The PDK used here is IHP SG13G2 with a modified .lib file: the timing, capacitance and power values were changed, while the .lef, .gds and wire RC files are unchanged. All results below are for the modified .lib, and differ from what the original PDK gives.

## src/rtl/stk_pipe_wrbk.sv

```systemverilog
// stk_pkg: shared stack-pipeline field types.
// stk_pipe_wrbk: writeback stage of the stack pipeline.
//   - Registers the WRBK microcode beat (i_wrbk_uc_*).
//   - One cycle later it emits a head/tail table write (o_ht_wr_*) for every
//     beat whose status is OK, and an engine-release pulse (o_eng_done_*) on
//     the final beat of each command.
//   - Final beats push a response {engid, opcode, status, dat_vld, dat} into a
//     RSP_FIFO_N-deep FIFO that is drained through o_rsp_vld_r / i_rsp_rdy.
//   - o_rsp_full_r tells the issue stage to stop admitting commands early
//     enough to absorb SKID_N in-flight commands.
//   - o_err_ovf_r is a sticky flag set when a response had to be dropped.
package stk_pkg;
  typedef logic [3:0] engid_t;
  typedef logic [7:0] ptr_t;
  typedef enum logic [1:0] {
    OP_PUSH = 2'd0,
    OP_POP  = 2'd1,
    OP_PEEK = 2'd2,
    OP_CLR  = 2'd3
  } opcode_t;
  typedef enum logic [1:0] {
    STATUS_OK    = 2'd0,
    STATUS_EMPTY = 2'd1,
    STATUS_FULL  = 2'd2,
    STATUS_ERR   = 2'd3
  } status_t;
endpackage

module stk_pipe_wrbk
  import stk_pkg::*;
#(
  parameter int unsigned RSP_FIFO_N = 4,
  parameter int unsigned SKID_N     = 2
) (
  input  logic           clk,
  input  logic           arst_n,
  input  logic           i_wrbk_uc_vld_w,
  input  engid_t         i_wrbk_uc_engid_w,
  input  status_t        i_wrbk_uc_status_w,
  input  opcode_t        i_wrbk_uc_opcode_w,
  input  logic           i_wrbk_uc_islast_w,
  input  logic           i_wrbk_uc_head_vld_w,
  input  ptr_t           i_wrbk_uc_head_ptr_w,
  input  logic           i_wrbk_uc_tail_vld_w,
  input  ptr_t           i_wrbk_uc_tail_ptr_w,
  input  logic           i_wrbk_uc_dat_vld,
  input  logic [127:0]   i_wrbk_uc_dat_w,
  output logic           o_ht_wr_vld_r,
  output engid_t         o_ht_wr_engid_r,
  output logic           o_ht_wr_head_vld_r,
  output ptr_t           o_ht_wr_head_ptr_r,
  output logic           o_ht_wr_tail_vld_r,
  output ptr_t           o_ht_wr_tail_ptr_r,
  output logic           o_eng_done_vld_r,
  output engid_t         o_eng_done_engid_r,
  output logic           o_rsp_vld_r,
  input  logic           i_rsp_rdy,
  output engid_t         o_rsp_engid_r,
  output opcode_t        o_rsp_opcode_r,
  output status_t        o_rsp_status_r,
  output logic           o_rsp_dat_vld_r,
  output logic [127:0]   o_rsp_dat_r,
  output logic           o_rsp_full_r,
  output logic           o_err_ovf_r
);

  localparam int unsigned AW = $clog2(RSP_FIFO_N);

  typedef struct packed {
    engid_t       engid;
    opcode_t      opcode;
    status_t      status;
    logic         dat_vld;
    logic [127:0] dat;
  } rsp_t;

  // Stage valids (reset) and captured beat fields (enabled, not reset).
  logic ht_vld_d, ht_vld_q;
  logic done_vld_d, done_vld_q;
  logic head_vld_q, tail_vld_q;
  ptr_t head_ptr_q, tail_ptr_q;
  rsp_t entry_d, entry_q;

  // Response FIFO.
  rsp_t          mem_q [RSP_FIFO_N];
  logic [AW:0]   wr_ptr_d, wr_ptr_q;
  logic [AW:0]   rd_ptr_d, rd_ptr_q;
  logic [AW:0]   cnt_d;
  logic          empty, full, pop, push_ok;
  logic          rsp_full_d, rsp_full_q;
  logic          ovf_d, ovf_q;

  always_comb begin
    ht_vld_d       = i_wrbk_uc_vld_w && (i_wrbk_uc_status_w == STATUS_OK);
    done_vld_d     = i_wrbk_uc_vld_w && i_wrbk_uc_islast_w;
    entry_d.engid   = i_wrbk_uc_engid_w;
    entry_d.opcode  = i_wrbk_uc_opcode_w;
    entry_d.status  = i_wrbk_uc_status_w;
    entry_d.dat_vld = i_wrbk_uc_dat_vld;
    entry_d.dat     = i_wrbk_uc_dat_vld ? i_wrbk_uc_dat_w : '0;
  end

  always_comb begin
    empty = (wr_ptr_q == rd_ptr_q);
    full  = (wr_ptr_q[AW] != rd_ptr_q[AW]) &&
            (wr_ptr_q[AW-1:0] == rd_ptr_q[AW-1:0]);
    pop   = !empty && i_rsp_rdy;
    // When full, a same-cycle pop frees the slot being written (wr == rd index),
    // so the push is still accepted and order is preserved.
    push_ok    = done_vld_q && (!full || pop);
    ovf_d      = ovf_q || (done_vld_q && full && !pop);
    wr_ptr_d   = wr_ptr_q + (AW+1)'(push_ok);
    rd_ptr_d   = rd_ptr_q + (AW+1)'(pop);
    cnt_d      = wr_ptr_d - rd_ptr_d;
    rsp_full_d = (cnt_d >= (AW+1)'(RSP_FIFO_N - SKID_N));
  end

  always_ff @(posedge clk or negedge arst_n) begin
    if (!arst_n) begin
      ht_vld_q   <= 1'b0;
      done_vld_q <= 1'b0;
      wr_ptr_q   <= '0;
      rd_ptr_q   <= '0;
      rsp_full_q <= 1'b0;
      ovf_q      <= 1'b0;
    end else begin
      ht_vld_q   <= ht_vld_d;
      done_vld_q <= done_vld_d;
      wr_ptr_q   <= wr_ptr_d;
      rd_ptr_q   <= rd_ptr_d;
      rsp_full_q <= rsp_full_d;
      ovf_q      <= ovf_d;
    end
  end

  always_ff @(posedge clk) begin
    if (i_wrbk_uc_vld_w) begin
      entry_q    <= entry_d;
      head_vld_q <= i_wrbk_uc_head_vld_w;
      head_ptr_q <= i_wrbk_uc_head_ptr_w;
      tail_vld_q <= i_wrbk_uc_tail_vld_w;
      tail_ptr_q <= i_wrbk_uc_tail_ptr_w;
    end
  end

  always_ff @(posedge clk) begin
    if (push_ok) begin
      mem_q[wr_ptr_q[AW-1:0]] <= entry_q;
    end
  end

  assign o_ht_wr_vld_r      = ht_vld_q;
  assign o_ht_wr_engid_r    = entry_q.engid;
  assign o_ht_wr_head_vld_r = head_vld_q;
  assign o_ht_wr_head_ptr_r = head_ptr_q;
  assign o_ht_wr_tail_vld_r = tail_vld_q;
  assign o_ht_wr_tail_ptr_r = tail_ptr_q;
  assign o_eng_done_vld_r   = done_vld_q;
  assign o_eng_done_engid_r = entry_q.engid;

  assign o_rsp_vld_r     = !empty;
  assign o_rsp_engid_r   = mem_q[rd_ptr_q[AW-1:0]].engid;
  assign o_rsp_opcode_r  = mem_q[rd_ptr_q[AW-1:0]].opcode;
  assign o_rsp_status_r  = mem_q[rd_ptr_q[AW-1:0]].status;
  assign o_rsp_dat_vld_r = mem_q[rd_ptr_q[AW-1:0]].dat_vld;
  assign o_rsp_dat_r     = mem_q[rd_ptr_q[AW-1:0]].dat;
  assign o_rsp_full_r    = rsp_full_q;
  assign o_err_ovf_r     = ovf_q;

endmodule

```

## config.mk

```make
export PLATFORM = ihp-sg13g2
export DESIGN_NAME = stk_pipe_wrbk
export DESIGN_NICKNAME = d
export VERILOG_FILES = /design/src/rtl/stk_pipe_wrbk.sv
export SDC_FILE = /design/constraint.sdc
export NUM_CORES = 1
export LEC_CHECK = 0
export BUFFER_PORTS_ARGS = -buffer_cell sg13g2_buf_2
export CORE_MARGIN = 30
export CORE_UTILIZATION = 60
export CTS_CLUSTER_DIAMETER = 60
export CTS_CLUSTER_SIZE = 4
export DETAILED_ROUTE_END_ITERATION = 12
export LIB_FILES = /design/modified/sg13g2_stdcell_typ_1p20V_25C.lib
export PLACE_DENSITY = 0.81
export SLEW_MARGIN = 20
export SYNTH_ARGS = -nofsm -noshare
export SYNTH_HDL_FRONTEND = slang
export SYNTH_SLANG_ARGS = --single-unit
```

## constraint.sdc

```tcl
create_clock -name clk -period 1.84 [get_ports clk]
set_input_delay 0.368 -clock clk [delete_from_list [all_inputs] [get_ports clk]]
set_output_delay 0.368 -clock clk [all_outputs]
set_load 0.05 [all_outputs]
```

## ihp-sg13g2_excerpts/config.mk

```make
# Some lines of ihp-sg13g2/config.mk
# A value set with ?= is a default, which the design's own settings replace.
export DONT_USE_CELLS += \
sg13g2_lgcp_1 \
sg13g2_sighold \
sg13g2_slgcp_1 \
sg13g2_dfrbp_2
export CORE_MARGIN ?= 17.5
export PLACE_DENSITY ?= 0.65
export MIN_ROUTING_LAYER    ?= Metal2
export MAX_ROUTING_LAYER    ?= Metal5
```

## ihp-sg13g2_excerpts/tech.lef

```lef
# Some lines of ihp-sg13g2/lef/sg13g2_tech.lef
LAYER Metal2
  TYPE ROUTING ;
  DIRECTION VERTICAL ;
  PITCH 0.48 ;
  WIDTH 0.20 ;
END Metal2
LAYER Metal3
  TYPE ROUTING ;
  DIRECTION HORIZONTAL ;
  PITCH 0.42 ;
  WIDTH 0.20 ;
END Metal3
LAYER Metal4
  TYPE ROUTING ;
  DIRECTION VERTICAL ;
  PITCH 0.48 ;
  WIDTH 0.20 ;
END Metal4
LAYER Metal5
  TYPE ROUTING ;
  DIRECTION HORIZONTAL ;
  PITCH 0.42 ;
  WIDTH 0.20 ;
END Metal5
# Some lines of ihp-sg13g2/lef/sg13g2_stdcell.lef
SITE CoreSite
  CLASS CORE ;
  SIZE 0.48 BY 3.78 ;
END CoreSite
```

## ihp-sg13g2_excerpts/setRC.tcl

```tcl
# Some lines of ihp-sg13g2/setRC.tcl
# Resistance in kohm and capacitance in pF, per um of wire. Final timing uses extracted values instead.
set_layer_rc -layer Metal2 -resistance 2.53519E-03 -capacitance 1.69121E-04
set_layer_rc -layer Metal3 -resistance 1.54329E-03 -capacitance 1.82832E-04
set_layer_rc -layer Metal4 -resistance 6.31424E-04 -capacitance 1.66454E-04
set_layer_rc -layer Metal5 -resistance 6.84051E-04 -capacitance 8.57431E-05
set_wire_rc -signal -resistance 2.07259E-03 -capacitance 1.73072E-04
set_wire_rc -clock -resistance 2.48603E-03 -capacitance 1.44812E-04
```

## ihp-sg13g2_excerpts/modified/cells.lib

```liberty
/* modified .lib: these are not the original PDK's values */
/* An excerpt, not the whole library; the values are the modified ones that the flow read. Cells:
   for some kinds of gate, the type with the most instances after synthesis of the first run. Some
   cells of the worst setup path after synthesis of the first run are included. Delay tables are
   given for some arcs of that path, cut to the rows and columns near its slews and loads. Of an
   arc's conditions, only those that set its delay on the path are kept. Further tables are
   examples, with their first few index points only. Everything else is left out. */
/* /design/modified/sg13g2_stdcell_typ_1p20V_25C.lib (modified) */
library (sg13g2_stdcell_typ_1p20V_25C) {
  delay_model : table_lookup;
  capacitive_load_unit (1,pf);
  leakage_power_unit : "1pW";
  time_unit : "1ns";
  voltage_unit : "1V";
  nom_voltage : 1.2;
  power_lut_template (POWER_7x7ds1) {
    variable_1 : input_transition_time;
    variable_2 : total_output_net_capacitance;
  }
  lu_table_template (TIMING_DELAY_7x7ds1) {
    variable_1 : input_net_transition;
    variable_2 : total_output_net_capacitance;
  }
  power_lut_template (passive_POWER_7x1ds1) {
    variable_1 : input_transition_time;
  }
  cell (sg13g2_a221oi_1) {
    area : 14.5152;
    cell_leakage_power : 135.756;
    pin (Y) {
      direction : "output";
      function : "!((A1*A2)+(B1*B2)+C1)";
      timing () {
        related_pin : "A1";
        timing_sense : negative_unate;
        timing_type : combinational;
        cell_rise (TIMING_DELAY_7x7ds1) {
          index_1 ("0.0186, 0.0966, 0.174");
          index_2 ("0.001, 0.0234");
          values ( \
            "0.085432, 0.24588", \
            "0.10811, 0.27024", \
            "0.123849, 0.288602" \
          );
        }
      }
    }
    pin (A1) {
      direction : "input";
      capacitance : 0.00409384;
    }
    pin (A2) {
      direction : "input";
      capacitance : 0.00414341;
    }
    pin (B1) {
      direction : "input";
      capacitance : 0.00403585;
    }
    pin (B2) {
      direction : "input";
      capacitance : 0.00416841;
    }
    pin (C1) {
      direction : "input";
      capacitance : 0.00394114;
    }
  }
  cell (sg13g2_and2_1) {
    area : 9.072;
    cell_leakage_power : 88.0704;
    pin (X) {
      direction : "output";
      function : "(A*B)";
      timing () {
        related_pin : "A";
        timing_sense : positive_unate;
        timing_type : combinational;
        cell_rise (TIMING_DELAY_7x7ds1) {
          index_1 ("0.0186, 0.0966");
          index_2 ("0.001, 0.0234");
          values ( \
            "0.0424304, 0.0864525", \
            "0.0630318, 0.107677" \
          );
        }
      }
    }
    pin (A) {
      direction : "input";
      capacitance : 0.0029748;
    }
    pin (B) {
      direction : "input";
      capacitance : 0.00296726;
    }
  }
  cell (sg13g2_buf_1) {
    area : 7.2576;
    cell_leakage_power : 66.1902;
    pin (X) {
      direction : "output";
      function : "A";
      timing () {
        related_pin : "A";
        timing_sense : positive_unate;
        timing_type : combinational;
        cell_rise (TIMING_DELAY_7x7ds1) {
          index_1 ("0.0186, 0.0966, 0.174, 0.3294, 0.6408");
          index_2 ("0.0234, 0.039, 0.0648, 0.108, 0.18");
          values ( \
            "0.0622701, 0.0858011, 0.124642, 0.189523, 0.297658", \
            "0.0805831, 0.104152, 0.142933, 0.207913, 0.315995", \
            "0.0922207, 0.115745, 0.154591, 0.219484, 0.32773", \
            "0.10946, 0.13294, 0.17161, 0.236428, 0.344569", \
            "0.134464, 0.157743, 0.196364, 0.26094, 0.369012" \
          );
        }
      }
    }
    pin (A) {
      direction : "input";
      capacitance : 0.00226339;
    }
  }
  cell (sg13g2_buf_4) {
    area : 14.5152;
    pin (X) {
      direction : "output";
      function : "A";
      timing () {
        related_pin : "A";
        timing_sense : positive_unate;
        timing_type : combinational;
        cell_rise (TIMING_DELAY_7x7ds1) {
          index_1 ("0.0186, 0.0966");
          index_2 ("0.001, 0.0936, 0.156");
          values ( \
            "0.0382659, 0.0790949, 0.102867", \
            "0.0607835, 0.102251, 0.125899" \
          );
        }
      }
    }
    pin (A) {
      direction : "input";
      capacitance : 0.00370215;
    }
  }
  cell (sg13g2_dfrbpq_1) {
    area : 48.9888;
    cell_leakage_power : 561.568;
    pin (Q) {
      direction : "output";
      function : "IQ";
      timing () {
        related_pin : "CLK";
        timing_sense : non_unate;
        timing_type : rising_edge;
        cell_rise (TIMING_DELAY_7x7ds1) {
          index_1 ("0.0186, 0.0966");
          index_2 ("0.001, 0.0234, 0.039");
          values ( \
            "0.0797191, 0.112994, 0.135085", \
            "0.0988803, 0.132448, 0.154598" \
          );
        }
      }
    }
    pin (CLK) {
      direction : "input";
      capacitance : 0.0034621;
      internal_power () {
        rise_power (passive_POWER_7x1ds1) {
          index_1 ("0.0186, 0.0966, 0.174");
          values ( \
            "0.00729089, 0.00703593, 0.00705335" \
          );
        }
      }
    }
    pin (D) {
      direction : "input";
      capacitance : 0.00177452;
    }
    pin (RESET_B) {
      direction : "input";
      capacitance : 0.00635832;
    }
    ff (IQ,IQN) {
      clear : "RESET_B'";
      clocked_on : "CLK";
      next_state : "D";
    }
  }
  cell (sg13g2_inv_1) {
    area : 5.4432;
    cell_leakage_power : 32.7617;
    pin (Y) {
      direction : "output";
      function : "!(A)";
      timing () {
        related_pin : "A";
        timing_sense : negative_unate;
        timing_type : combinational;
        cell_rise (TIMING_DELAY_7x7ds1) {
          index_1 ("0.0186, 0.0966, 0.174");
          index_2 ("0.001, 0.0234, 0.039");
          values ( \
            "0.0125445, 0.0517871, 0.0781636", \
            "0.0242984, 0.0777012, 0.105129", \
            "0.0301702, 0.0982283, 0.128855" \
          );
        }
      }
    }
    pin (A) {
      direction : "input";
      capacitance : 0.00346961;
    }
  }
  cell (sg13g2_mux2_1) {
    area : 18.144;
    cell_leakage_power : 169.974;
    pin (X) {
      direction : "output";
      function : "(!S*A0)+(S*A1)";
      internal_power () {
        related_pin : "S";
        rise_power (POWER_7x7ds1) {
          index_1 ("0.0186, 0.0966, 0.174");
          index_2 ("0.001, 0.0234, 0.039");
          values ( \
            "0.00980291, 0.010214, 0.0102437", \
            "0.00970426, 0.0100945, 0.0101575", \
            "0.00967057, 0.00998431, 0.0100508" \
          );
        }
      }
    }
    pin (A0) {
      direction : "input";
      capacitance : 0.00375374;
    }
    pin (A1) {
      direction : "input";
      capacitance : 0.00389422;
    }
    pin (S) {
      direction : "input";
      capacitance : 0.00681792;
    }
  }
  cell (sg13g2_mux4_1) {
    area : 38.1024;
    pin (X) {
      direction : "output";
      function : "(A0*(!S0*!S1))+(A1*(S0*!S1))+(A2*(!S0*S1))+(A3*(S0*S1))";
      timing () {
        related_pin : "S0";
        timing_sense : negative_unate;
        timing_type : combinational;
        when : "(A2 * !A3 * S1)";
        cell_fall (TIMING_DELAY_7x7ds1) {
          index_1 ("0.174, 0.3294");
          index_2 ("0.039, 0.0648");
          values ( \
            "0.254798, 0.295438", \
            "0.279461, 0.320089" \
          );
        }
      }
    }
    pin (A0) {
      direction : "input";
      capacitance : 0.00375624;
    }
    pin (A1) {
      direction : "input";
      capacitance : 0.00372565;
    }
    pin (A2) {
      direction : "input";
      capacitance : 0.00375442;
    }
    pin (A3) {
      direction : "input";
      capacitance : 0.00383779;
    }
    pin (S0) {
      direction : "input";
      capacitance : 0.0111359;
    }
    pin (S1) {
      direction : "input";
      capacitance : 0.00677437;
    }
  }
  cell (sg13g2_nand2_1) {
    area : 7.2576;
    cell_leakage_power : 67.4338;
    pin (Y) {
      direction : "output";
      function : "!(A*B)";
      timing () {
        related_pin : "A";
        timing_sense : negative_unate;
        timing_type : combinational;
        cell_rise (TIMING_DELAY_7x7ds1) {
          index_1 ("0.0186, 0.0966");
          index_2 ("0.001, 0.0234");
          values ( \
            "0.016357, 0.0625394", \
            "0.031468, 0.0932494" \
          );
        }
      }
    }
    pin (A) {
      direction : "input";
      capacitance : 0.00328996;
    }
    pin (B) {
      direction : "input";
      capacitance : 0.00339506;
    }
  }
  cell (sg13g2_nor2_1) {
    area : 7.2576;
    cell_leakage_power : 51.4126;
    pin (Y) {
      direction : "output";
      function : "!(A+B)";
      timing () {
        related_pin : "A";
        timing_sense : negative_unate;
        timing_type : combinational;
        cell_rise (TIMING_DELAY_7x7ds1) {
          index_1 ("0.0186, 0.0966, 0.174");
          index_2 ("0.001, 0.0234, 0.039");
          values ( \
            "0.0302025, 0.1245, 0.189141", \
            "0.0472396, 0.146909, 0.211767", \
            "0.056497, 0.166461, 0.232147" \
          );
        }
      }
    }
    pin (A) {
      direction : "input";
      capacitance : 0.00380085;
    }
    pin (B) {
      direction : "input";
      capacitance : 0.00364882;
    }
  }
  cell (sg13g2_o21ai_1) {
    area : 9.072;
    cell_leakage_power : 72.1848;
    pin (Y) {
      direction : "output";
      function : "!((A1+A2)*B1)";
      timing () {
        related_pin : "A1";
        timing_sense : negative_unate;
        timing_type : combinational;
        cell_rise (TIMING_DELAY_7x7ds1) {
          index_1 ("0.0186, 0.0966, 0.174");
          index_2 ("0.001, 0.0234");
          values ( \
            "0.0621626, 0.207973", \
            "0.0886739, 0.23811", \
            "0.105912, 0.263901" \
          );
        }
      }
      internal_power () {
        related_pin : "B1";
        rise_power (POWER_7x7ds1) {
          index_1 ("0.0186, 0.0966");
          index_2 ("0.001, 0.0234, 0.039");
          values ( \
            "0.00105295, 0.00137225, 0.00136751", \
            "0.00095759, 0.0012255, 0.00124973" \
          );
        }
      }
    }
    pin (A1) {
      direction : "input";
      capacitance : 0.00407958;
    }
    pin (A2) {
      direction : "input";
      capacitance : 0.00404213;
    }
    pin (B1) {
      direction : "input";
      capacitance : 0.00388365;
    }
  }
  cell (sg13g2_or2_1) {
    area : 9.072;
    cell_leakage_power : 72.3838;
    pin (X) {
      direction : "output";
      function : "(A+B)";
      timing () {
        related_pin : "A";
        timing_sense : positive_unate;
        timing_type : combinational;
        cell_rise (TIMING_DELAY_7x7ds1) {
          index_1 ("0.0186, 0.0966");
          index_2 ("0.001, 0.0234, 0.039");
          values ( \
            "0.0467844, 0.101543, 0.137592", \
            "0.0776302, 0.132823, 0.168917" \
          );
        }
      }
    }
    pin (A) {
      direction : "input";
      capacitance : 0.00254281;
    }
    pin (B) {
      direction : "input";
      capacitance : 0.00236603;
    }
  }
  cell (sg13g2_tiehi) {
    area : 7.2576;
    cell_leakage_power : 54.0015;
    pin (L_HI) {
      direction : "output";
      function : "1";
    }
  }
  cell (sg13g2_xnor2_1) {
    area : 14.5152;
    cell_leakage_power : 128.546;
    pin (Y) {
      direction : "output";
      function : "!(A^B)";
      timing () {
        related_pin : "A";
        timing_sense : non_unate;
        timing_type : combinational;
        cell_rise (TIMING_DELAY_7x7ds1) {
          index_1 ("0.0186, 0.0966, 0.174");
          index_2 ("0.001, 0.0234");
          values ( \
            "0.0353575, 0.12117", \
            "0.0532596, 0.142079", \
            "0.0643807, 0.160139" \
          );
        }
      }
    }
    pin (A) {
      direction : "input";
      capacitance : 0.00792672;
    }
    pin (B) {
      direction : "input";
      capacitance : 0.00717452;
    }
  }
}
```

Results with the modified .lib:
* Cells and area after synthesis of the first run, for the excerpt's cell types *
cells by type
  cell                           number  total area (µm²)
  dfrbpq_1                       713     34929.0
  o21ai_1                        387     3510.9
  mux2_1                         320     5806.1
  nand2_1                        262     1901.5
  buf_1                          166     1204.8
  mux4_1                         137     5220.0
  inv_1                          137     745.7
  nor2_1                         10      72.6
  and2_1                         6       54.4
  a221oi_1                       5       72.6
  xnor2_1                        5       72.6
  buf_4                          2       29.0
  or2_1                          2       18.1
  tiehi                          1       7.3
  types not in the excerpt (14)  183     1761.8
  all cells                      2336    55406.3

* Cell delays on the worst setup path before layout of the first run *
OpenSTA, ideal clock, no wires.

launch
  path kind = register to output
  launch clock arrival = 0.0000 ns

arcs
  cell      arc       transitions   input slew (ns)  load (pF)  arc delay (ns)  output arrival (ns)
  dfrbpq_1  CLK -> Q  rise -> rise  0.0000           0.0039     0.0794          0.0794
  buf_4     A -> X    rise -> rise  0.0144           0.0240     0.0472          0.1266
  buf_1     A -> X    rise -> rise  0.0220           0.0288     0.0712          0.1978
  buf_1     A -> X    rise -> rise  0.0678           0.1108     0.2052          0.4031
  buf_1     A -> X    rise -> rise  0.2464           0.1327     0.2645          0.6676
  mux4_1    S0 -> X   rise -> fall  0.2944           0.0500     0.2912          0.9588

end of the path
  data arrival time = 0.9588 ns
  required time = 1.4720 ns
  path slack = 0.5132 ns

Results with the modified .lib:
==> run metrics, run 1 <==
fill count=around 2700; HPWL Detailed=around 84000 um; root buf cell=buf_16; Critical Path Fanout Max=8; max-fanout violation count=1; die width=about 360 um; Initial Util=0.604; nets=3825; vias per cell=between 6 and 7; Max Freq=688 MHz; Final min period=1.45 ns; max-slew violations=0; worst min-delay path class=register to register; area occupied by multi-input gates=18200 sq um; Peak VDD IR=around 23000 uV; register area=34900 sq um; CP required=1.47 ns; Leak=1550 nW; port buffer count=327; DRC=0; DR pass1 iterations=5; post-synthesis simple-gate area fraction=0.0614; Post-CTS Resized=0; Post-DRT Antenna Nets=0; final setup fails=0; Layout Skew=0.0133 ns; wire per inst=34.0 um; area fraction in compound gates after synthesis=0.0653; area delta synth->final=35.2%; Synth Instances=2336; Final GP Congestion=around 0.57; Finished Layout Cells=3679; status=complete, but fails checks; die height=between 300 and 400 um; first-pass GRT wire length=186000 um; final WL=125000 um; antenna cells=0; crit path kind=register to primary output; setup_tns=0 ns; Seq/Total Area, Yosys=0.630; die area=approximately 130000 sq um; unrepaired setup endpoints after global routing=no; register bit count reported by yosys=713; clock latency on the worst-skew pair=~0.21 ns; max-capacitance violation count=0; post-CTS setup buffer count=0; Num CTS Buffers=229; worst path arrival time=about 1.1 ns; Final Hold Vio Count=0; placed cells=around 3400; num ports=328; FP Rows=80; Avg Inst Size Synth=23.7 sq um; commonest non-fill, non-tap cell in the layout=dfrbpq_1; PwrDens=approximately 770 nW/um^2; Synth cell types=28; startpoint class of the critical path=register; area post-placement=63900 sq um; CTS H-tree lvls=5; Num Clock Sinks=713; Design Area, Final=approximately 75000 sq um; core footprint=just over 90000 sq um; CTS Hold Buffers Added=0; fin crit share=0.791; deepest clock path buffer count=4; CTS tree=built; failing checks=max-fanout violations; clock-pin slew on the worst setup and hold paths=0.01 ns; Tap Cells=0; number of global-route vias before repair=23418; largest net degree at the start of global routing=17; endpoint class of the critical path=primary output; Total Routing Usage GR=0.121; Post-Syn Area=55400 sq um; initial antenna violation count=0; Yosys warnings=1; post-synthesis mux area share=0.199; share of cells above drive strength 1=0.163; Via Count=22541; largest family of logic cells by synthesized area=multiplexers; Slew headroom=0.878; Initial DRC Count=1472; leading cell types in the layout, fill and taps excluded=dfrbpq_1 (713), tiehi (703), o21ai_1 (387); xor/xnor share of the synthesized area=0.00210; worst slew pin tran=0.306 ns; total gr overflow=0
## sequential cells by signal, indices dropped and copies added (netlist names)
register and count:
mem_q 548, wr_ptr_q 3, o_ht_wr_tail_vld_r 1, o_ht_wr_tail_ptr_r 8, o_ht_wr_vld_r 1, entry_q 133, o_ht_wr_head_ptr_r 8, rd_ptr_q 3
o_err_ovf_r 1, o_rsp_full_r 1, o_ht_wr_head_vld_r 1, o_eng_done_vld_r 1, o_eng_done_engid_r 4
## report_power, final
| part | switching (mW) | internal (mW) |
|---|---|---|
| logic | 9.84 | 6.93 |
| registers | 2.39 | 18.5 |
| clock network | 7.02 | 13.2 |
| total | 19.3 | 38.6 |
## per-layer routing
metal / vias to the layer above / wire length [um] / GRT usage
Metal5: - / 63 / 0
Metal4: 6 / 5110 / 0.00519
Metal3: 733 / 50500 / 0.176
Metal2: 10838 / 69500 / 0.318
Metal1: 10964 / - / -
## critical path, stage by stage, from the launching register on
cell	delay (ns)
dfrbpq_1	0.12
buf_1	0.12
buf_1	0.13
buf_1	0.22
mux4_1	0.22
buf_2	0.08
## synth_stat cells
cell type,number,area share
buf_1,166,0.022
mux2_2,1,0.00036
or3_2,1,0.00026
o21ai_1,387,0.063
nand3_1,130,0.021
or2_1,2,0.00033
xor2_1,3,0.00079
a21oi_1,4,0.00065
mux2_1,320,0.10
or2_2,1,0.00020
nand3b_1,2,0.00046
nand2b_1,2,0.00033
and2_1,6,0.00098
dfrbpq_1,713,0.63
buf_8,3,0.0013
nor2_1,10,0.0013
buf_2,26,0.0043
nor3_1,5,0.00082
nor4_1,3,0.00059
tiehi,1,0.00013
a221oi_1,5,0.0013
and4_2,1,0.00029
nand2_1,262,0.034
buf_4,2,0.00052
and3_1,1,0.00023
mux4_1,137,0.094
inv_1,137,0.013
xnor2_1,5,0.0013
## through the flow
stage / worst slack, ns / power, mW / hold slack [ns] / util
after detailed placement: 0.554 / 37.1 / 0.163 / 0.697
after floorplan: 0.513 / 32.8 / 0.155 / -
after CTS: 0.342 / 57.9 / 0.139 / 0.816
after global routing: 0.312 / 59.8 / 0.138 / 0.816
after global placement: 0.541 / 36.6 / 0.159 / 0.697
final: 0.385 / 57.8 / 0.163 / 0.816
## kinds of logic after synthesis
kind of cell	count (synthesis)
DFF	713
muxes	458
and+or+nand+nor	426
buffers and inverters	334
xor gates and xnor gates	8
AOI/OAI and AO/OA	396
other	1
## layout make-up
cell class | count | area share
clock buffers | 242 | 0.146
repair buffers | 593 | 0.0663
inverters | 137 | 0.00996
flip-flops and latches | 713 | 0.466
tie cells | 703 | 0.0681
clock inverters | 3 | 0.000291
multi-input cells | 1288 | 0.243
## final timing paths
path / slack (ns) / cells after the start / endpoint / startpoint
max: 0.39 / 5 / o_rsp_dat_r[119] / rd_ptr_q[0]
min: 0.16 / 2 / mem_q[3][122] / mem_q[3][122]
max reg2reg: 0.58 / 9 / mem_q[0][135] / wr_ptr_q[2]
min reg2reg: 0.16 / 2 / mem_q[3][122] / mem_q[3][122]
max in group asynchronous: 1.40 / 2 / o_rsp_full_r / arst_n
min in group asynchronous: 0.28 / 1 / o_eng_done_vld_r / arst_n
No activity file was read; power rests on OpenSTA's default activity.
==> inputs of run 2 (changes only) <==
--- a/config.mk
+++ b/config.mk
@@ -7,12 +7,12 @@
 export LEC_CHECK = 0
 export BUFFER_PORTS_ARGS = -buffer_cell sg13g2_buf_2
 export CORE_MARGIN = 30
-export CORE_UTILIZATION = 60
+export CORE_UTILIZATION = 58
 export CTS_CLUSTER_DIAMETER = 60
 export CTS_CLUSTER_SIZE = 4
 export DETAILED_ROUTE_END_ITERATION = 12
 export LIB_FILES = /design/modified/sg13g2_stdcell_typ_1p20V_25C.lib
-export PLACE_DENSITY = 0.81
+export PLACE_DENSITY = 0.79
 export SLEW_MARGIN = 20
 export SYNTH_ARGS = -nofsm -noshare
 export SYNTH_HDL_FRONTEND = slang
==> constraint.sdc (replaced) <==
create_clock -name clk -period 1.4 [get_ports clk]
set_input_delay 0.28 -clock clk [delete_from_list [all_inputs] [get_ports clk]]
set_output_delay 0.28 -clock clk [all_outputs]
set_load 0.05 [all_outputs]
Results with the modified .lib:
==> run metrics, run 2 (synthesis results as in run 1) <==
status=complete, but fails checks; failing checks=max-fanout violations; WL Metal3=50400 um (-0.27%); register area=34900 sq um (unchanged); Initial Util=0.586 (-0.0177); leading cell types in the layout, fill and taps excluded=dfrbpq_1 (713), tiehi (703), o21ai_1 (387); internal power=50.8 mW (+32%); sw power=25.0 mW (+30%); max-capacitance violation count=0 (unchanged); Tap Cells=0 (unchanged); CP required=1.12 ns (-0.35 ns); Max Freq=around 800 MHz; Final Hold Vio Count=0 (unchanged); final WL=120000 um (-4.3%); PwrDens=1010 nW/um^2 (+30%); DRC=0 (unchanged); Metal2 usage=0.287 (-0.0312); final setup fails=0 (unchanged); clock latency on the worst-skew pair=0.21 ns (about the same); GRT Max-Usage Layer=Metal2; Peak VDD IR=24600 uV (+7.4%); worst min-delay path class=register to register; total gr overflow=0 (unchanged); setup_tns=0 ns (unchanged); CTS Hold Buffers Added=0 (unchanged); crit path kind=register to primary output; clock-pin slew on the worst setup and hold paths=0.01 ns (about the same); core footprint=94500 sq um (+3.0%); Initial DRC Count=1192 (-19%); HPWL Detailed=84400 um (+0.79%); DR WL Metal4=3000 um (-41%); startpoint class of the critical path=register; Post-DRT Antenna Nets=0 (unchanged); Clk network pwr share=0.350 (about the same); deepest clock path buffer count=4 (unchanged); die height=369 um (+1.4%); antenna cells=0 (unchanged); Via Count=21743 (-3.5%); root buf cell=buf_16; Metal2 WL=66400 um (-4.5%); first-pass GRT wire length=179000 um (-3.9%); nets=3849 (+0.63%); max reg flops=548 (unchanged); fin crit share=0.916; post-CTS setup buffer count=0 (unchanged); commonest non-fill, non-tap cell in the layout=dfrbpq_1; max-fanout violation count=1 (unchanged); share of cells above drive strength 1=0.173 (+0.00997); wire per inst=32.4 um (-4.9%); FP Rows=81 (+1.3%); vias per cell=5.87 (-4.2%); num ports=328 (unchanged); Final GP Congestion=0.576 (+0.38%); die area=136000 sq um (+2.9%); Layout Skew=0.0137 ns (+0.000368 ns); worst path arrival time=1.00 ns (-0.09 ns); port buffer count=327 (unchanged); Num CTS Buffers=229 (unchanged); largest net degree at the start of global routing=17 (unchanged); final core area utilization=0.796 (-0.0203); number of global-route vias before repair=23133 (-1.2%); Placement Setup Slack=0.205 ns (-0.349 ns); max-slew violations=0 (unchanged); Leak=1680 nW (+8.1%); endpoint class of the critical path=primary output; Post-CTS Resized=0 (unchanged); initial antenna violation count=0 (unchanged); DR pass1 iterations=5 (unchanged); worst slew pin tran=0.299 ns (-0.00677 ns); area occupied by multi-input gates=18200 sq um (unchanged); area delta synth->final=35.8%; Switching Fraction=0.330 (-0.00290); die width=369 um (+1.4%); Total Routing Usage GR=0.112 (-0.00918); Metal3 Usage GRT=0.171 (-0.00472); fill count=3047 (+12%); Critical Path Fanout Max=8 (unchanged); sequential power share=0.359 (-0.002); CTS H-tree lvls=5 (unchanged); Metal4 usage=0.00135 (-0.00384); fin worst setup slack=0.117 ns (-0.268 ns); Num Clock Sinks=713 (unchanged); power share of the combinational group=0.291 (about the same); unrepaired setup endpoints after global routing=no; CTS tree=built; Final min period=1.28 ns; Slew headroom=0.881 (+0.00270)
-- run 2: worst max-delay path, cell delays in order, from the launching register on --
cell,delay [ns]
dfrbpq_1,0.12
buf_1,0.12
buf_1,0.15
buf_1,0.19
mux4_1,0.15
buf_2,0.08
-- run 2: path summary, 6_finish.rpt --
path                         startpoint                to  slack (ns)  cells past startpoint
hold / removal             mem_q[1][99]      mem_q[1][99]        0.16                      2
hold reg to reg            mem_q[1][99]      mem_q[1][99]        0.16                      2
max in group asynchronous        arst_n       rd_ptr_q[1]        1.05                      2
setup / recovery            rd_ptr_q[1]   o_rsp_dat_r[72]        0.12                      5
setup reg to reg            wr_ptr_q[1]      o_rsp_full_r        0.25                      6
min in group asynchronous        arst_n  o_eng_done_vld_r        0.17                      1
-- run 2: per-stage QoR --
stage	power [mW]	std cells	cell area (sq um)	hold slack, ns
2_1_floorplan	43.1	3038	60500	0.155
3_3_place_gp	48.3	3458	64200	0.160
3_5_place_dp	48.9	3458	64200	0.163
4_1_cts	76.0	3704	75200	0.114
5_1_grt	78.5	3704	75200	0.0995
6_report	75.8	3704	75200	0.164
-- run 2: area by class of cell --
type	count	area share
Sequential cell	713	0.464
Multi-Input combinational cell	1288	0.242
Clock buffer	244	0.146
Timing Repair Buffer	617	0.0702
Tie cell	703	0.0678
Inverter	137	0.00991
Clock inverter	2	0.000193
-- run 2: layer usage --
layer   vias up  part of all wire
Metal5        -           0.00033
Metal4        2             0.025
Metal3      482              0.42
Metal2    10256              0.55
Metal1    11003                 -
-- run 2: power groups by stage --
stage	Sequential [mW]	Clock (mW)	Combinational, mW
6_report	27.2	26.5	22.0
5_1_grt	27.7	27.5	23.3
4_1_cts	27.2	26.6	22.2
3_5_place_dp	27.1	0	21.8
3_3_place_gp	26.8	0	21.5
2_1_floorplan	26.2	0	16.8
==> inputs of run 3 (changes only) <==
--- a/config.mk
+++ b/config.mk
@@ -5,11 +5,12 @@
 export SDC_FILE = /design/constraint.sdc
 export NUM_CORES = 1
 export LEC_CHECK = 0
+export ABC_AREA = 1
 export BUFFER_PORTS_ARGS = -buffer_cell sg13g2_buf_2
 export CORE_MARGIN = 30
 export CORE_UTILIZATION = 58
 export CTS_CLUSTER_DIAMETER = 60
-export CTS_CLUSTER_SIZE = 4
+export CTS_CLUSTER_SIZE = 7
 export DETAILED_ROUTE_END_ITERATION = 12
 export LIB_FILES = /design/modified/sg13g2_stdcell_typ_1p20V_25C.lib
 export PLACE_DENSITY = 0.79
Results with the modified .lib:
==> run metrics, run 3 <==
status=complete, but fails checks; failing checks=max-fanout violations; Num CTS Buffers=122 (-47%); root buf cell=buf_16; Num Clock Sinks=713 (unchanged); Finished Layout Cells=4707 (+27%); Worst setup startpoint=rd_ptr_q[0]; placed cells=4563 (+32%); worst path arrival time=1.01 ns (about the same); Total Routing Usage GR=0.109 (-0.00298); max-capacitance violation count=0 (unchanged); PwrDens=928 nW/um^2 (-7.9%); num ports=328 (unchanged); wire per inst=25.1 um (-22%); share of cells above drive strength 1=0.113 (-0.0596); max-fanout violation count=1 (unchanged); Yosys warnings=1 (unchanged); Design Area, Final=72100 sq um (-4.2%); die width=374 um (+1.2%); final setup fails=0 (unchanged); CTS tree=built; Yosys top cell area share=0.613 (-0.0178); FP Rows=82 (+1.2%); Tap Cells=0 (unchanged); leading cell types in the layout, fill and taps excluded=o21ai_1 (951), dfrbpq_1 (713), tiehi (703); endpoint class of the critical path=primary output; worst min-delay path class=register to register; port buffer count=327 (unchanged); antenna cells=0 (unchanged); Reg2Reg Depth=10 (+4); die area=140000 sq um (+2.4%); Synth Flop Type=dfrbpq_1; fin crit share=0.920 (+0.00378); CTS H-tree lvls=4 (-1); CTS Hold Buffers Added=0 (unchanged); Final min period=1.29 ns (+0.00529 ns); commonest non-fill, non-tap cell in the layout=o21ai_1; Initial Util=0.588 (+0.00145); Post-Syn Area=57000 sq um (+2.9%); HPWL Detailed=91300 um (+8.2%); DRC=0 (unchanged); clock-pin slew on the worst setup and hold paths=0.01 ns (about the same); reg-to-reg slack, setup=0.27 ns (+0.02 ns); Layout Skew=0.00985 ns (-0.00383 ns); startpoint class of the critical path=register; Synth cell types=23 (-18%); Leak=1810 nW (+7.6%); Initial DRC Count=1352 (+13%); register bit count reported by yosys=713 (unchanged); Via Count=26083 (+20%); Seq/Total Area, Yosys=0.613 (-0.0178); Slew headroom=0.904 (+0.0229); hold_ws=0.164 ns (+0.000384 ns); Avg Inst Size Synth=16.8 sq um (-29%); unrepaired setup endpoints after global routing=no; max reg flops=548 (unchanged); max-slew violations=0 (unchanged); nets=4847 (+26%); deepest clock path buffer count=3 (-1); DR pass1 iterations=5 (unchanged); Max Freq=776 MHz (-0.41%); synth top area cells=dfrbpq_1 (61%), o21ai_1 (15%), nand2_1 (5.4%); Worst Setup EP=o_rsp_dat_r[91]; Placement Setup Slack=0.209 ns (+0.00401 ns); fin worst setup slack=0.112 ns (-0.00529 ns); Final GP Congestion=0.549 (-4.8%); first-pass GRT wire length=180000 um (+0.82%); setup_tns=0 ns (unchanged); Critical Path Fanout Max=8 (unchanged); final WL=118000 um (-1.3%); Final Hold Vio Count=0 (unchanged); initial antenna violation count=1 (+1); Peak VDD IR=26600 uV (+7.8%); die height=374 um (+1.2%); area delta synth->final=26.4%; clock latency on the worst-skew pair=0.18 ns (-0.03 ns); number of global-route vias before repair=25992 (+12%); post-CTS setup buffer count=0 (unchanged); Synth area leader=dfrbpq_1; RR Endpoint=mem_q[2][10]; most frequent cell after synthesis=o21ai_1; R2R Path Start=rd_ptr_q[0]; vias per cell=5.54 (-5.6%); area post-placement=66000 sq um (+2.7%); core footprint=97000 sq um (+2.7%); CP required=1.12 ns (about the same); Post-DRT Antenna Nets=0 (unchanged); Synth Instances=3399 (+46%); largest net degree at the start of global routing=17 (unchanged); Commonest cells post-synth=o21ai_1 (951), dfrbpq_1 (713), nand2_1 (424), nor2_1 (285), inv_1 (283); worst slew pin tran=0.242 ns (-0.0575 ns); total gr overflow=0 (unchanged); crit path kind=register to primary output
[run 3: cell count changes after synthesis, sizes merged, moves of 137 or more]
cell,previous run,this run
o21ai,387,951
mux2,321,18
a21oi,4,282
nor2,10,286
nand2,262,429
inv,137,283
mux4,137,0
[run 3: cells by family after synthesis]
kind of cell | after synthesis | share of synthesized area
AOI/OAI and AO/OA | 1234 | 0.196
and+or+nand+nor | 857 | 0.114
DFF | 713 | 0.613
buffers and inverters | 564 | 0.0679
muxes | 18 | 0.00573
xor gates and xnor gates | 12 | 0.00305
other | 1 | 0.000127
[run 3: cell type report]
cell class                      instances  area, sq um
Clock buffer                          141         6040
Clock inverter                          3         21.8
Fill cell                            4148        24900
Inverter                              283         1540
Multi-Input combinational cell       2121        18200
Sequential cell                       713        34900
Tie cell                              703         5100
Timing Repair Buffer                  743         6230
[run 3: worst max-delay path, stage by stage (launching register included)]
cell      delay [ns]
dfrbpq_1        0.10
buf_2           0.08
buf_2           0.07
buf_1           0.10
buf_2           0.09
buf_1           0.10
o21ai_1         0.12
o21ai_1         0.07
buf_2           0.10
[run 3: repair_timing]
action,4_1_cts,5_1_grt
gates cloned,0,0
gates resized for setup,1,7
hold endpoints to repair,0,0
setup endpoints to repair,1,9
pin swaps,1,4
[run 3: metrics by stage]
stage	power, mW	utilization
finish	66.9	0.743
global route	70.5	0.743
CTS	67.2	0.743
detailed placement	50.5	0.680
global placement	49.8	0.680
floorplan	42.9	-
[run 3: how the worst min path moves through the flow]
| stage | startpoint | to | cells after the start |
|---|---|---|---|
| final | mem_q[1][101] | mem_q[1][101] | 2 |
| after global routing | i_wrbk_uc_dat_w[18] | entry_q[18] | 3 |
| after CTS | i_wrbk_uc_dat_w[18] | entry_q[18] | 3 |
| after detailed placement | mem_q[1][39] | mem_q[1][39] | 2 |
| after global placement | mem_q[1][39] | mem_q[1][39] | 2 |
| after floorplan | mem_q[1][0] | mem_q[1][0] | 2 |
[run 3: routing by layer]
| metal | up-vias | wire, um | track usage |
|---|---|---|---|
| Metal1 | 13766 | - | - |
| Metal2 | 11680 | 63700 | 0.274 |
| Metal3 | 633 | 50500 | 0.170 |
| Metal4 | 4 | 4060 | 0.00139 |
| Metal5 | - | 61 | 0 |
[run 3: report_power, final]
group | total (mW) | switching, mW | internal [mW]
Sequential | 27.2 | 2.45 | 24.7
Combinational | 23.4 | 18.4 | 4.94
Clock | 16.3 | 6.82 | 9.52
Total | 66.9 | 27.7 | 39.2
